==> config.mk <==
export PLATFORM = asap7
export DESIGN_NAME = cordic_seq
export DESIGN_NICKNAME = d
export VERILOG_FILES = /design/src/rtl/cordic_pkg.sv /design/src/rtl/cordic_stage_comb.sv /design/src/rtl/cordic_seq.sv
export SDC_FILE = /design/constraint.sdc
export NUM_CORES = 1
export LEC_CHECK = 0
export BUFFER_PORTS_ARGS = -buffer_cell BUFx2_ASAP7_75t_R
export CAP_MARGIN = 10
export CORE_MARGIN = 1
export CORE_UTILIZATION = 50
export CORNER = WC
export CTS_BUF_LIST = BUFx16f_ASAP7_75t_R
export CTS_CLUSTER_DIAMETER = 15
export CTS_CLUSTER_SIZE = 20
export DETAILED_ROUTE_END_ITERATION = 6
export PLACE_DENSITY = 0.69
export SLEW_MARGIN = 25
export SYNTH_ARGS = -nofsm -noshare
export SYNTH_HDL_FRONTEND = slang
export SYNTH_SLANG_ARGS = --single-unit
==> constraint.sdc <==
# times in ps, capacitances in fF
create_clock -name clk -period 1830 [get_ports clk]
set_input_delay 183 -clock clk [delete_from_list [all_inputs] [get_ports clk]]
set_output_delay 183 -clock clk [all_outputs]
set_load 0.5 [all_outputs]
==> src/rtl/cordic_pkg.sv <==
// cordic_pkg: shared constants and helpers for the CORDIC trig engine.
// Holds the arctangent table (Q3.29), the CORDIC gain K (Q2.30), pi constants
// (Q3.29), the FSM state encoding, and helpers that rescale them to narrower widths.
package cordic_pkg;

  typedef enum logic [1:0] {
    IDLE   = 2'd0,
    ITER   = 2'd1,
    FINISH = 2'd2
  } state_t;

  // atan(2^-i) for i = 0..29, Q3.29
  localparam logic signed [31:0] ATAN_TABLE [0:29] = '{
    32'sh1921FB54, 32'sh0ED63382, 32'sh07D6DD7E, 32'sh03FAB753,
    32'sh01FF55BB, 32'sh00FFEAAD, 32'sh007FFD55, 32'sh003FFFAA,
    32'sh001FFFF5, 32'sh000FFFFE, 32'sh0007FFFF, 32'sh0003FFFF,
    32'sh0001FFFF, 32'sh0000FFFF, 32'sh00007FFF, 32'sh00003FFF,
    32'sh00001FFF, 32'sh00000FFF, 32'sh000007FF, 32'sh000003FF,
    32'sh000001FF, 32'sh000000FF, 32'sh0000007F, 32'sh0000003F,
    32'sh0000001F, 32'sh0000000F, 32'sh00000007, 32'sh00000004,
    32'sh00000002, 32'sh00000001
  };

  localparam logic signed [31:0] CORDIC_K = 32'sh26DD3B6A;  // 0.6072529350, Q2.30
  localparam logic signed [31:0] PI       = 32'sh6487ED51;  // Q3.29
  localparam logic signed [31:0] PI_2     = 32'sh3243F6A9;  // Q3.29
  localparam logic signed [31:0] NEG_PI   = 32'sh9B7812AF;  // Q3.29

  // Rescale a 32-bit fixed-point constant to a narrower datapath (same integer bits).
  function automatic logic signed [31:0] scale_q(input logic signed [31:0] v, input int width);
    return v >>> (32 - width);
  endfunction

  // Table entry for a given iteration, rescaled; indices past the table read as zero.
  function automatic logic signed [31:0] atan_q(input logic [4:0] idx, input int width);
    if (idx > 5'd29) return '0;
    return ATAN_TABLE[idx] >>> (32 - width);
  endfunction

  // Gain constant rounded (not truncated) to the narrower fraction width.
  function automatic logic signed [31:0] k_q(input int width);
    if (width >= 32) return CORDIC_K;
    return (CORDIC_K + (32'sd1 <<< (31 - width))) >>> (32 - width);
  endfunction

endpackage

==> src/rtl/cordic_stage_comb.sv <==
// cordic_stage_comb: one combinational CORDIC micro-rotation (rotation mode).
// Ports: x, y, z, i in -> x_rot, y_rot, z_rot out; all WIDTH+2 bits, z in Q3 format.
// Direction follows the sign of z; shifts are arithmetic.
module cordic_stage_comb
  import cordic_pkg::*;
#(
  parameter int WIDTH = 32
) (
  input  logic signed [WIDTH+1:0] x,
  input  logic signed [WIDTH+1:0] y,
  input  logic signed [WIDTH+1:0] z,
  input  logic        [4:0]       i,
  output logic signed [WIDTH+1:0] x_rot,
  output logic signed [WIDTH+1:0] y_rot,
  output logic signed [WIDTH+1:0] z_rot
);

  logic signed [31:0]      atan32;
  logic signed [WIDTH+1:0] atan_w;
  logic signed [WIDTH+1:0] x_sh;
  logic signed [WIDTH+1:0] y_sh;

  always_comb begin
    atan32 = atan_q(i, WIDTH);
    atan_w = {{2{atan32[WIDTH-1]}}, atan32[WIDTH-1:0]};
    x_sh   = x >>> i;
    y_sh   = y >>> i;
    if (z[WIDTH+1] == 1'b0) begin
      x_rot = x - y_sh;
      y_rot = y + x_sh;
      z_rot = z - atan_w;
    end else begin
      x_rot = x + y_sh;
      y_rot = y - x_sh;
      z_rot = z + atan_w;
    end
  end

endmodule

==> src/rtl/cordic_seq.sv <==
// cordic_seq: iterative CORDIC giving cos/sin of a full-circle angle, one micro-rotation per clock.
// Ports: clk, reset (sync, active-low), start, theta (Q3.(W-3)) in; busy, done, cos_out,
// sin_out (Q2.(W-2)), err out. Done pulses ITERS+1 edges after the accepting edge; start ignored while busy.
module cordic_seq
  import cordic_pkg::*;
#(
  parameter int WIDTH = 32,
  parameter int ITERS = 24
) (
  input  logic                    clk,
  input  logic                    reset,
  input  logic                    start,
  input  logic signed [WIDTH-1:0] theta,
  output logic                    busy,
  output logic                    done,
  output logic signed [WIDTH-1:0] cos_out,
  output logic signed [WIDTH-1:0] sin_out,
  output logic                    err
);

  localparam int ZW = WIDTH + 2;
  localparam logic signed [31:0] PI_S     = scale_q(PI, WIDTH);
  localparam logic signed [31:0] PI_2_S   = scale_q(PI_2, WIDTH);
  localparam logic signed [31:0] NEG_PI_S = scale_q(NEG_PI, WIDTH);
  localparam logic signed [31:0] K_S      = k_q(WIDTH);
  localparam logic [4:0]         LAST     = 5'(ITERS - 1);

  state_t state, state_n;

  logic signed [ZW-1:0]    x_r, y_r, z_r;
  logic signed [ZW-1:0]    x_n, y_n, z_n;
  logic signed [ZW-1:0]    x_rot, y_rot, z_rot;
  logic [4:0]              i_r, i_n;
  logic                    neg_r, neg_n;
  logic                    oor_r, oor_n;
  logic                    busy_n, done_n, err_n;
  logic signed [WIDTH-1:0] cos_n, sin_n;
  logic signed [WIDTH-1:0] x_lo, y_lo;
  logic signed [31:0]      theta32, fold32;
  logic                    fold_hi, fold_lo;

  cordic_stage_comb #(.WIDTH(WIDTH)) u_stage (
    .x     (x_r),
    .y     (y_r),
    .z     (z_r),
    .i     (i_r),
    .x_rot (x_rot),
    .y_rot (y_rot),
    .z_rot (z_rot)
  );

  // Compare against 32-bit constants; the size cast sign-extends theta.
  assign theta32 = 32'(theta);
  assign fold_hi = theta32 > PI_2_S;
  assign fold_lo = theta32 < -PI_2_S;

  // Fold into [-pi/2, pi/2]; the result always fits back in WIDTH bits.
  always_comb begin
    fold32 = theta32;
    if (fold_hi)      fold32 = theta32 - PI_S;
    else if (fold_lo) fold32 = theta32 + PI_S;
  end

  // Negating in WIDTH bits matches negating the wide value then truncating.
  assign x_lo = x_r[WIDTH-1:0];
  assign y_lo = y_r[WIDTH-1:0];

  always_comb begin
    state_n = state;
    x_n     = x_r;
    y_n     = y_r;
    z_n     = z_r;
    i_n     = i_r;
    neg_n   = neg_r;
    oor_n   = oor_r;
    busy_n  = busy;
    done_n  = 1'b0;
    err_n   = err;
    cos_n   = cos_out;
    sin_n   = sin_out;
    unique case (state)
      IDLE: begin
        if (start) begin
          state_n = ITER;
          busy_n  = 1'b1;
          x_n     = {2'b00, K_S[WIDTH-1:0]};
          y_n     = '0;
          z_n     = {{2{fold32[WIDTH-1]}}, fold32[WIDTH-1:0]};
          i_n     = '0;
          neg_n   = fold_hi || fold_lo;
          // Out-of-range angles still iterate; the result is discarded at FINISH.
          oor_n   = (theta32 > PI_S) || (theta32 < NEG_PI_S);
        end
      end
      ITER: begin
        x_n = x_rot;
        y_n = y_rot;
        z_n = z_rot;
        i_n = i_r + 5'd1;
        if (i_r == LAST) state_n = FINISH;
      end
      FINISH: begin
        state_n = IDLE;
        busy_n  = 1'b0;
        done_n  = 1'b1;
        err_n   = oor_r;
        if (oor_r) begin
          cos_n = '0;
          sin_n = '0;
        end else begin
          cos_n = neg_r ? -x_lo : x_lo;
          sin_n = neg_r ? -y_lo : y_lo;
        end
      end
      default: state_n = IDLE;
    endcase
  end

  always_ff @(posedge clk) begin
    if (!reset) begin
      state   <= IDLE;
      x_r     <= '0;
      y_r     <= '0;
      z_r     <= '0;
      i_r     <= '0;
      neg_r   <= 1'b0;
      oor_r   <= 1'b0;
      busy    <= 1'b0;
      done    <= 1'b0;
      err     <= 1'b0;
      cos_out <= '0;
      sin_out <= '0;
    end else begin
      state   <= state_n;
      x_r     <= x_n;
      y_r     <= y_n;
      z_r     <= z_n;
      i_r     <= i_n;
      neg_r   <= neg_n;
      oor_r   <= oor_n;
      busy    <= busy_n;
      done    <= done_n;
      err     <= err_n;
      cos_out <= cos_n;
      sin_out <= sin_n;
    end
  end

endmodule

==> results of run 1 <==
[logic make-up (layout without fill, tap and decap cells)]
family,after synthesis,in the layout,synth area share [%]
AO/OA/AOI/OAI,1246,1246,37.54
XOR/XNOR,326,326,12.84
flip-flops,178,178,12.73
adder cells (fa/ha/maj),69,69,2.274
buffers and inverters,538,406,8.347
AND/OR/NAND/NOR,1157,1157,26.28
[how the worst max path moves through the flow]
stage / start / endpoint
after floorplan: i_r[0] / y_r[30]
after global placement: i_r[0] / x_r[25]
after detailed placement: i_r[0] / x_r[25]
after CTS: i_r[1] / y_r[30]
after global routing: i_r[1] / y_r[30]
final: i_r[2] / y_r[30]
[registers in the layout, indices dropped and copies added (netlist names)]
| name | cells |
|---|---|
| i_r | 5 |
| cos_out | 32 |
| state | 2 |
| busy | 1 |
| oor_r | 1 |
| y_r | 34 |
| neg_r | 1 |
| sin_out | 32 |
| err | 1 |
| z_r | 34 |
| done | 1 |
| x_r | 34 |
[layer usage]
metal / share of wire, % / vias up
M7: 0.026 / -
M6: 0.16 / 2
M5: 2.9 / 17
M4: 12 / 298
M3: 49 / 2706
M2: 35 / 18725
M1: - / 12449
[final cells by class]
cell class                      count  area, sq um
Clock buffer                       18        5.774
Clock inverter                     14        3.003
Fill cell                        4402        395.1
Inverter                          225        10.00
Multi-Input combinational cell   2798        321.9
Sequential cell                   178        52.12
Tap cell                          263        7.669
Timing Repair Buffer              149        12.67
[synthesized netlist by cell type (5+ instances only)]
library cell / n
OR4x1: 70
XOR2x2: 62
AND4x1: 40
OAI22x1: 87
NOR3x1: 22
OA21x2: 256
AND3x1: 135
MAJx2: 66
OR3x1: 159
AO221x1: 38
OA22x2: 12
AO31x2: 16
OA211x2: 177
BUFx3: 22
XNOR2x2: 259
BUFx2: 280
AO222x2: 6
OR5x1: 26
AO32x1: 56
INVx1: 225
AOI22x1: 10
AND5x1: 14
DFFHQNx1: 178
AO22x1: 38
OR2x2: 119
OA33x2: 13
AO211x2: 27
BUFx6f: 5
OAI21x1: 75
AOI221x1: 21
AOI21x1: 65
NAND3x1: 19
NAND2x1: 224
AO21x1: 267
AND2x2: 197
XNOR2x1: 5
NOR2x1: 131
OA31x2: 48
AOI211x1: 26
[metrics by stage]
| step | hold WS [ps] | util, % | worst slack [ps] | cells | power (mW) |
|---|---|---|---|---|---|
| final | 76.32 | 51.12 | 332.7 | 3645 | 0.9982 |
| after global routing | 77.47 | 51.12 | 309.1 | 3645 | 1.026 |
| after CTS | 76.63 | 50.91 | 366.0 | 3637 | 0.9890 |
| after detailed placement | 76.57 | 49.82 | 366.2 | 3605 | 0.8845 |
| after global placement | 76.11 | 49.82 | 376.2 | 3605 | 0.8838 |
| after floorplan | 74.29 | - | 600.5 | 3514 | 0.8153 |
[worst max-delay path: stages, from the launching register on]
cell and delay (ps):
DFFHQNx3 176, INVx2 140, AND2x2 98, AO22x1 66, OR3x1 59, NAND3x1 62
XNOR2x2 78, INVx1 24, FAx1 59, OA211x2 70, OR5x1 78, MAJx2 53
MAJx2 49, OR4x1 71, AND3x1 41, OR5x1 71, OA211x2 67, OA221x2 53
XOR2x2 54, AND3x1 37, AO21x2 25
[power by group]
part / internal, mW / switching, mW
Clock: 0.0574 / 0.0458
Combinational: 0.381 / 0.358
Sequential: 0.116 / 0.0360
==> impl_metrics.sql, run 1 <==
INSERT INTO impl_metrics (metric_group, metric, value, unit) VALUES
('clock_network', 'cts.sinks', '178', ''),
('clock_network', 'cts_setup_buffers', '0', ''),
('setup_path', 'reg2reg_from', 'i_r[2]', ''),
('global_route', 'grt_first_pass_wirelength', '16.74', 'mm'),
('timing', 'rsz0062_at_grt', 'false', ''),
('timing', 'minimum_period_implied_by_the_final_worst_setup_slack', '1497', 'ps'),
('setup_path', 'reg2reg_to', 'y_r[30]', ''),
('final_layout', 'syn_to_final_growth', '1.305', '%'),
('clock_network', 'clockBufferDepth', '2', ''),
('global_route', 'grt_use_m2', '32.43', '%'),
('synth', 'postSynth.topFlopCell', 'DFFHQNx1', ''),
('global_route', 'grt_start_max_net_pins', '88', ''),
('route', 'route.m4.wl', '1.425', 'mm'),
('route', 'm2Wirelength', '4.015', 'mm'),
('place', 'place.detailed.hpwl', '8.808', 'mm'),
('die', 'coreArea', '808.3', 'sq um'),
('clock_network', 'cts-hold-fix-buffers', '0', ''),
('clock_network', 'worstSkewPairLatency', '97', 'ps'),
('final_layout', 'final_common_cell', 'AO21x1', ''),
('synth', 'yosys.area.top_type_share', '12.73', '%'),
('clock_network', 'cts_h_tree_depth', '4', ''),
('route', 'routed_wire_length_per_instance', '3.151', 'um'),
('die', 'die_height', '30.56', 'um'),
('global_route', 'grtUsageTotal', '14.28', '%'),
('setup_path', 'timing.critical_path.from_type', 'flop', ''),
('route', 'vias', '34197', ''),
('die', 'die_area', '933.9', 'sq um'),
('final_layout', 'most-common-layout-cells', 'AO21x1 (265), XNOR2x2 (259), OA21x2 (256)', ''),
('setup_path', 'worst_path_required_time', '1899', 'ps'),
('timing', 'max-slew-margin-rel', '27.12', '%'),
('clock_network', 'clk_pin_slew', '23', 'ps'),
('final_layout', 'layout-drive-gt1-share', '43.32', '%'),
('status', 'outcome', 'finished clean', ''),
('setup_path', 'ff2ff_setup_slack', '333', 'ps'),
('synth', 'synth.net_count', '3552', ''),
('timing', 'setup_viol_count_final', '0', ''),
('synth', 'post_synth_instance_area', '407.9', 'sq um'),
('timing', 'final_max_slew_viol_count', '0', ''),
('clock_network', 'clock_tree_from_tritoncts', 'built', ''),
('power', 'vdd_drop_max', '1.149', 'mV'),
('synth', 'synth_cell_types', '47', ''),
('power', 'total_leakage_power', '5175', 'nW'),
('die', 'die_w', '30.56', 'um'),
('synth', 'yosys_register_bits', '178', ''),
('synth', 'netlist.top_cell.by_area', 'DFFHQNx1', ''),
('global_route', 'gr-usage-m3', '29.55', '%'),
('route', 'detailroute.wirelength.m3', '5.683', 'mm'),
('route', 'vias_per_cell', '9.382', ''),
('setup_path', 'cp.arrival', '1566', 'ps'),
('timing', 'fin_skew', '12.02', 'ps'),
('die', 'start_util', '50.46', '%'),
('synth', 'syn_inst', '3514', ''),
('synth', 'yosys-top-cells-area', 'DFFHQNx1 (13%), XNOR2x2 (10%), OA21x2 (6.4%)', ''),
('setup_path', 'worst_setup_path_end_kind', 'flop', ''),
('route', 'drcViolationCount', '0', ''),
('route', 'drt_pre_antenna_iters', '4', ''),
('timing', 'tightest_slew', '233.2', 'ps'),
('synth', 'synth_async_sr_flop_share', '0', '%'),
('route', 'final_antenna_net_count', '0', ''),
('timing', 'clock.fmax', '667.9', 'MHz'),
('worst_hold_path', 'min_delay_worst_endpoint', 'cos_out[14]', ''),
('worst_hold_path', 'hold_path_class', 'flop to flop', ''),
('final_layout', 'num-nets-final', '3407', ''),
('final_layout', 'antenna_cells_inserted', '0', ''),
('timing', 'number_of_hold_violations_in_the_final_report', '0', ''),
('route', 'routed_wl', '11.48', 'mm'),
('clock_network', 'tritoncts.num_buffers', '17', ''),
('flow_run', 'max_cap_viol_count', '0', ''),
('route', 'initial_drc_count', '995', ''),
('global_route', 'via_count_of_the_first_global_routing_pass', '28959', ''),
('die', 'num_io_pins', '102', '');
Note: power is estimated with default switching activity, not from simulation.
==> inputs of run 2 (changes only) <==
==> constraint.sdc (replaced) <==
# times in ps, capacitances in fF
create_clock -name clk -period 1520 [get_ports clk]
set_input_delay 152 -clock clk [delete_from_list [all_inputs] [get_ports clk]]
set_output_delay 152 -clock clk [all_outputs]
set_load 0.5 [all_outputs]
==> impl_metrics.sql, run 2 (synthesized netlist as in run 1, its figures left out) <==
INSERT INTO impl_metrics (metric_group, metric, value, unit) VALUES
('status', 'outcome', 'finished clean', ''),
('global_route', 'grt_use_m2', '31.26', '%'),
('power', 'vdd_drop_max', '1.292', 'mV'),
('setup_path', 'cp_cell_sequence', 'BUFx5 > NAND2x1 > OA211x2 > OA33x2 > OA31x2 > NAND3x1 > XNOR2x2 > INVx1 > FAx1 > OA211x2 > OR5x1 > MAJx2 > MAJx2 > OR4x1 > AND3x1 > OR5x1 > OA211x2 > OA221x2 > XOR2x2 > AND3x1 > AO21x2', ''),
('final_layout', 'antenna_cells_inserted', '0', ''),
('place', 'placement.io_buffers', '101', ''),
('clock_network', 'cts_h_tree_depth', '4', ''),
('setup_path', 'crit_top_cell', 'OA211x2', ''),
('die', 'rows', '105', ''),
('final_layout', 'layout-drive-gt1-share', '43.50', '%'),
('die', 'die_area', '933.9', 'sq um'),
('final_layout', 'syn_to_final_growth', '1.112', '%'),
('setup_path', 'cp_slowest_stage_delay', '161', 'ps'),
('setup_path', 'critical_path_peak_fanout', '31', ''),
('clock_network', 'clk_pin_slew', '25', 'ps'),
('setup_path', 'worst_setup_path_end_kind', 'flop', ''),
('setup_path', 'cp_slowest_cell', 'DFFHQNx3', ''),
('clock_network', 'cts.sinks', '178', ''),
('timing', 'max-slew-margin-rel', '28.12', '%'),
('setup_path', 'ff2ff_setup_slack', '130', 'ps'),
('final_layout', 'num-nets-final', '3418', ''),
('timing', 'finalHoldWorstSlack', '76.19', 'ps'),
('global_route', 'gr-usage-m3', '30.04', '%'),
('timing', 'final.period_utilization', '91.44', '%'),
('die', 'die_w', '30.56', 'um'),
('die', 'start_util', '50.46', '%'),
('power', 'pwr_density_cell', '2889', 'nW/um^2'),
('global_route', 'grt_first_pass_wirelength', '16.63', 'mm'),
('die', 'die_height', '30.56', 'um'),
('flow_run', 'max_cap_viol_count', '0', ''),
('clock_network', 'clock_tree_from_tritoncts', 'built', ''),
('setup_path', 'worst_path_required_time', '1587', 'ps'),
('route', 'vias_per_cell', '9.278', ''),
('final_layout', 'stdcell_area', '412.4', 'sq um'),
('route', 'vias', '33922', ''),
('setup_path', 'criticalPathCategory', 'flop to flop', ''),
('global_route', 'grt_overflow', '0', ''),
('die', 'coreArea', '808.3', 'sq um'),
('place', 'final_estimated_routing_congestion_in_global_placement', '0.6705', ''),
('clock_network', 'cts_setup_buffers', '0', ''),
('timing', 'tightest_slew', '230.0', 'ps'),
('clock_network', 'tritoncts.num_buffers', '17', ''),
('route', 'final_antenna_net_count', '0', ''),
('timing', 'final_max_slew_viol_count', '0', ''),
('final_layout', 'most-common-layout-cells', 'AO21x1 (265), XNOR2x2 (259), OA21x2 (256)', ''),
('timing', 'number_of_hold_violations_in_the_final_report', '0', ''),
('route', 'drt_pre_antenna_iters', '7', ''),
('timing', 'rsz0062_at_grt', 'false', ''),
('route', 'routed_wire_length_per_instance', '3.120', 'um'),
('timing', 'clock.fmax', '719.5', 'MHz'),
('global_route', 'grtUsageTotal', '14.21', '%'),
('final_layout', 'top_regs', 'x_r x34, y_r x34, z_r x34', ''),
('route', 'routed_wl', '11.41', 'mm'),
('timing', 'fin_skew', '10.89', 'ps'),
('global_route', 'grt_start_max_net_pins', '77', ''),
('place', 'placement.cell_area', '404.1', 'sq um'),
('clock_network', 'cts_repair_resize_count', '0', ''),
('final_layout', 'final_common_cell', 'AO21x1', ''),
('power', 'total_leakage_power', '5157', 'nW'),
('clock_network', 'clockBufferDepth', '2', ''),
('setup_path', 'timing.critical_path.from_type', 'flop', ''),
('timing', 'totalNegativeSetupSlack', '0', 'ps'),
('place', 'place.detailed.hpwl', '8.828', 'mm'),
('global_route', 'm4_usage_in_global_routing', '4.186', '%'),
('clock_network', 'worstSkewPairLatency', '94', 'ps'),
('timing', 'setup_viol_count_final', '0', ''),
('clock_network', 'cts-hold-fix-buffers', '0', ''),
('global_route', 'busiest_layer', 'M2', ''),
('global_route', 'via_count_of_the_first_global_routing_pass', '29026', ''),
('setup_path', 'cp.arrival', '1457', 'ps'),
('route', 'initial_drc_count', '895', ''),
('final_layout', 'final_util', '51.02', '%'),
('clock_network', 'cell_at_the_root_of_the_clock_tree', 'BUFx16f', ''),
('worst_hold_path', 'hold_path_class', 'flop to flop', ''),
('timing', 'minimum_period_implied_by_the_final_worst_setup_slack', '1390', 'ps'),
('route', 'drcViolationCount', '0', ''),
('die', 'num_io_pins', '102', '');
-- run 2: through the flow --
step	cells	worst slack, ps	total power [mW]
after global placement	3620	163.9	1.061
after detailed placement	3622	155.3	1.063
after CTS	3654	148.1	1.183
after floorplan	3514	290.5	0.9805
after global routing	3656	110.3	1.227
final	3656	130.2	1.191
-- run 2: worst max-delay path: cells and delay by family, from the launching register on --
family                   cells  cell delay (ps)
flip-flops                   1              161
XOR/XNOR                     2              132
buffers and inverters        2              116
AND/OR/NAND/NOR              7              383
AO/OA/AOI/OAI                7              391
adder cells (fa/ha/maj)      3              159
-- run 2: layout make-up --
class,count,area (sq um)
timing repair buffer,160,12.67
clock inverter,15,2.537
tap,263,7.669
inverter,225,10.00
fill,4517,395.9
multi-input combinational,2798,321.9
clock buffer,17,5.453
sequential,178,52.12
-- run 2: final timing paths --
kind | depth (start not counted) | to | from
max | 21 | y_r[30] | i_r[1]
min | 1 | sin_out[2] | sin_out[2]
max reg2reg | 21 | y_r[30] | i_r[1]
min reg2reg | 1 | sin_out[2] | sin_out[2]
-- run 2: power by group --
part	leakage (nW)	switching (mW)	internal, mW	total (mW)
sequential	482	0.0429	0.139	0.183
clock	146	0.0531	0.0650	0.118
combinational	4530	0.428	0.458	0.891
-- run 2: layer usage --
layer	share of wire, %	wire length [um]
M4	12	1391
M3	50	5746
M6	0.15	17
M7	0.044	5
M5	3.0	339
M2	34	3906
==> inputs of run 3 (changes only) <==
--- a/config.mk
+++ b/config.mk
@@ -7,7 +7,7 @@
 export LEC_CHECK = 0
 export BUFFER_PORTS_ARGS = -buffer_cell BUFx2_ASAP7_75t_R
 export CAP_MARGIN = 10
-export CORE_MARGIN = 1
+export CORE_MARGIN = 1.5
 export CORE_UTILIZATION = 50
 export CORNER = WC
 export CTS_BUF_LIST = BUFx16f_ASAP7_75t_R
==> constraint.sdc (replaced) <==
# times in ps, capacitances in fF
create_clock -name clk -period 1520 [get_ports clk]
set_input_delay 76 -clock clk [delete_from_list [all_inputs] [get_ports clk]]
set_output_delay 76 -clock clk [all_outputs]
set_load 0.5 [all_outputs]
==> impl_metrics.sql, run 3 (synthesized netlist as in run 1, its figures left out) <==
INSERT INTO impl_metrics (metric_group, metric, value, unit) VALUES
('power', 'total_leakage_power', '5250', 'nW'),
('timing', 'final.setup.worst_slack', '142.7', 'ps'),
('timing', 'final.period_utilization', '90.61', '%'),
('final_layout', 'layout-drive-gt1-share', '43.73', '%'),
('timing', 'tightest_slew', '222.9', 'ps'),
('clock_network', 'cts_repair_resize_count', '0', ''),
('die', 'coreArea', '808.3', 'sq um'),
('clock_network', 'cell_at_the_root_of_the_clock_tree', 'BUFx16f', ''),
('route', 'vias', '34277', ''),
('die', 'rows', '105', ''),
('global_route', 'busiest_layer', 'M2', ''),
('global_route', 'via_count_of_the_first_global_routing_pass', '28985', ''),
('clock_network', 'cts_h_tree_depth', '4', ''),
('timing', 'clock.fmax', '726.0', 'MHz'),
('setup_path', 'timing.critical_path.from_type', 'flop', ''),
('clock_network', 'worstSkewPairLatency', '97', 'ps'),
('clock_network', 'tritoncts.num_buffers', '17', ''),
('final_layout', 'instances_no_fill', '3670', ''),
('worst_hold_path', 'hold_path_class', 'input port to flop', ''),
('clock_network', 'cts_setup_buffers', '0', ''),
('setup_path', 'cp.arrival', '1462', 'ps'),
('route', 'drt_pre_antenna_iters', '4', ''),
('global_route', 'grt_start_max_net_pins', '74', ''),
('route', 'vias_per_cell', '9.340', ''),
('place', 'placedCellCount', '3629', ''),
('timing', 'final_max_slew_viol_count', '0', ''),
('place', 'placement.io_buffers', '101', ''),
('timing', 'totalNegativeSetupSlack', '0', 'ps'),
('route', 'final_antenna_net_count', '0', ''),
('setup_path', 'cp_slowest_stage_delay', '141', 'ps'),
('clock_network', 'clk_pin_slew', '20', 'ps'),
('final_layout', 'antenna_cells_inserted', '0', ''),
('power', 'pwr_density_cell', '2896', 'nW/um^2'),
('die', 'num_io_pins', '102', ''),
('global_route', 'gr-usage-m3', '27.43', '%'),
('setup_path', 'criticalPathCategory', 'flop to flop', ''),
('clock_network', 'cts.sinks', '178', ''),
('setup_path', 'cp_slowest_cell', 'DFFHQNx3', ''),
('die', 'die_height', '31.56', 'um'),
('final_layout', 'most-common-layout-cells', 'AO21x1 (265), XNOR2x2 (259), OA21x2 (256)', ''),
('final_layout', 'final_util', '51.37', '%'),
('clock_network', 'clockBufferDepth', '2', ''),
('route', 'drcViolationCount', '0', ''),
('route', 'initial_drc_count', '897', ''),
('setup_path', 'critical-path-top-delay-family', 'simple AND/OR/NAND/NOR gates', ''),
('global_route', 'grtUsageTotal', '13.35', '%'),
('final_layout', 'syn_to_final_growth', '1.812', '%'),
('place', 'place.detailed.hpwl', '8.912', 'mm'),
('place', 'final_estimated_routing_congestion_in_global_placement', '0.6836', ''),
('flow_run', 'max_cap_viol_count', '0', ''),
('timing', 'minimum_period_implied_by_the_final_worst_setup_slack', '1377', 'ps'),
('global_route', 'grt_use_m2', '29.36', '%'),
('final_layout', 'top_regs', 'x_r x34, y_r x34, z_r x34', ''),
('final_layout', 'fillers', '4422', ''),
('route', 'routed_wire_length_per_instance', '3.146', 'um'),
('die', 'start_util', '50.46', '%'),
('setup_path', 'ff2ff_setup_slack', '143', 'ps'),
('timing', 'rsz0062_at_grt', 'false', ''),
('global_route', 'm4_usage_in_global_routing', '4.052', '%'),
('setup_path', 'cp_cell_sequence', 'BUFx6f > BUFx2 > NAND2x1 > OA211x2 > OA33x2 > AND2x2 > OR3x1 > OR5x1 > OR5x1 > OA21x2 > XOR2x2 > XNOR2x2 > OR4x1 > NOR3x1 > AOI211x1 > OAI21x1 > XNOR2x2 > OA211x2 > OA21x2', ''),
('clock_network', 'clock_tree_from_tritoncts', 'built', ''),
('status', 'outcome', 'finished clean', ''),
('final_layout', 'final_common_cell', 'AO21x1', ''),
('setup_path', 'worst_setup_path_end_kind', 'flop', ''),
('timing', 'fin_skew', '11.64', 'ps'),
('global_route', 'grt_first_pass_wirelength', '16.77', 'mm'),
('global_route', 'grt_overflow', '0', ''),
('route', 'routed_wl', '11.55', 'mm'),
('setup_path', 'worst_path_required_time', '1605', 'ps'),
('timing', 'max-slew-margin-rel', '30.35', '%'),
('die', 'die_w', '31.56', 'um'),
('power', 'vdd_drop_max', '1.284', 'mV'),
('clock_network', 'cts-hold-fix-buffers', '0', ''),
('die', 'die_area', '996.0', 'sq um'),
('setup_path', 'critical_path_peak_fanout', '44', ''),
('timing', 'setup_viol_count_final', '0', ''),
('place', 'preCtsSetupSlack', '173.2', 'ps'),
('setup_path', 'timing.critical_path.buf_inv', '2', ''),
('timing', 'number_of_hold_violations_in_the_final_report', '0', ''),
('final_layout', 'num-nets-final', '3434', '');
==> run 3: changes by cell type in the layout (fill, tap and decap cells not counted), sizes merged <==
cell / before / now
BUF: 177 / 196
CKINVDC: 5 / 4
INV: 235 / 231
==> run 3: layer usage <==
| layer | up-vias | routed length, um |
|---|---|---|
| M7 | - | 5 |
| M1 | 12501 | - |
| M6 | 6 | 54 |
| M2 | 18667 | 4013 |
| M3 | 2745 | 5649 |
| M4 | 328 | 1408 |
| M5 | 30 | 414 |
==> run 3: layout make-up <==
class                           count  area (sq um)  share of cell area [%]
Multi-Input combinational cell   2798         321.9                   77.53
Clock buffer                       20         6.415                   1.545
Clock inverter                     10         1.793                  0.4319
Timing Repair Buffer              176         15.31                   3.687
Tap cell                          263         7.669                   1.847
Sequential cell                   178         52.12                   12.55
Inverter                          225         10.00                   2.409
==> run 3: final timing paths <==
kind / startpoint / end / depth (start not counted)
worst max-delay path: i_r[1] / x_r[25] / 19
worst min register to register: cos_out[20] / cos_out[20] / 1
worst max register to register: i_r[1] / x_r[25] / 19
worst min-delay path: start / busy / 3
==> run 3: where the power goes <==
part	total, mW	switching (mW)	internal, mW
Clock	0.126	0.0521	0.0737
Combinational	0.893	0.429	0.460
Sequential	0.184	0.0440	0.139
==> run 3: stage by stage <==
stage | power, mW | area, sq um | hold WS, ps
finish | 1.203 | 415.3 | 41.69
global route | 1.238 | 415.3 | 39.68
global placement | 1.063 | 404.5 | 75.83
floorplan | 0.9805 | 407.9 | 74.29
CTS | 1.192 | 413.0 | 34.50
detailed placement | 1.064 | 404.8 | 76.36
==> run 3: worst reg2reg max path: cells and delay by family, from the launching register on <==
family	cells	stage delay [ps]
DFF	1	141
buffers and inverters	2	182
and+or+nand+nor	7	485
AOI/OAI and AO/OA	7	371
xor gates and xnor gates	3	189
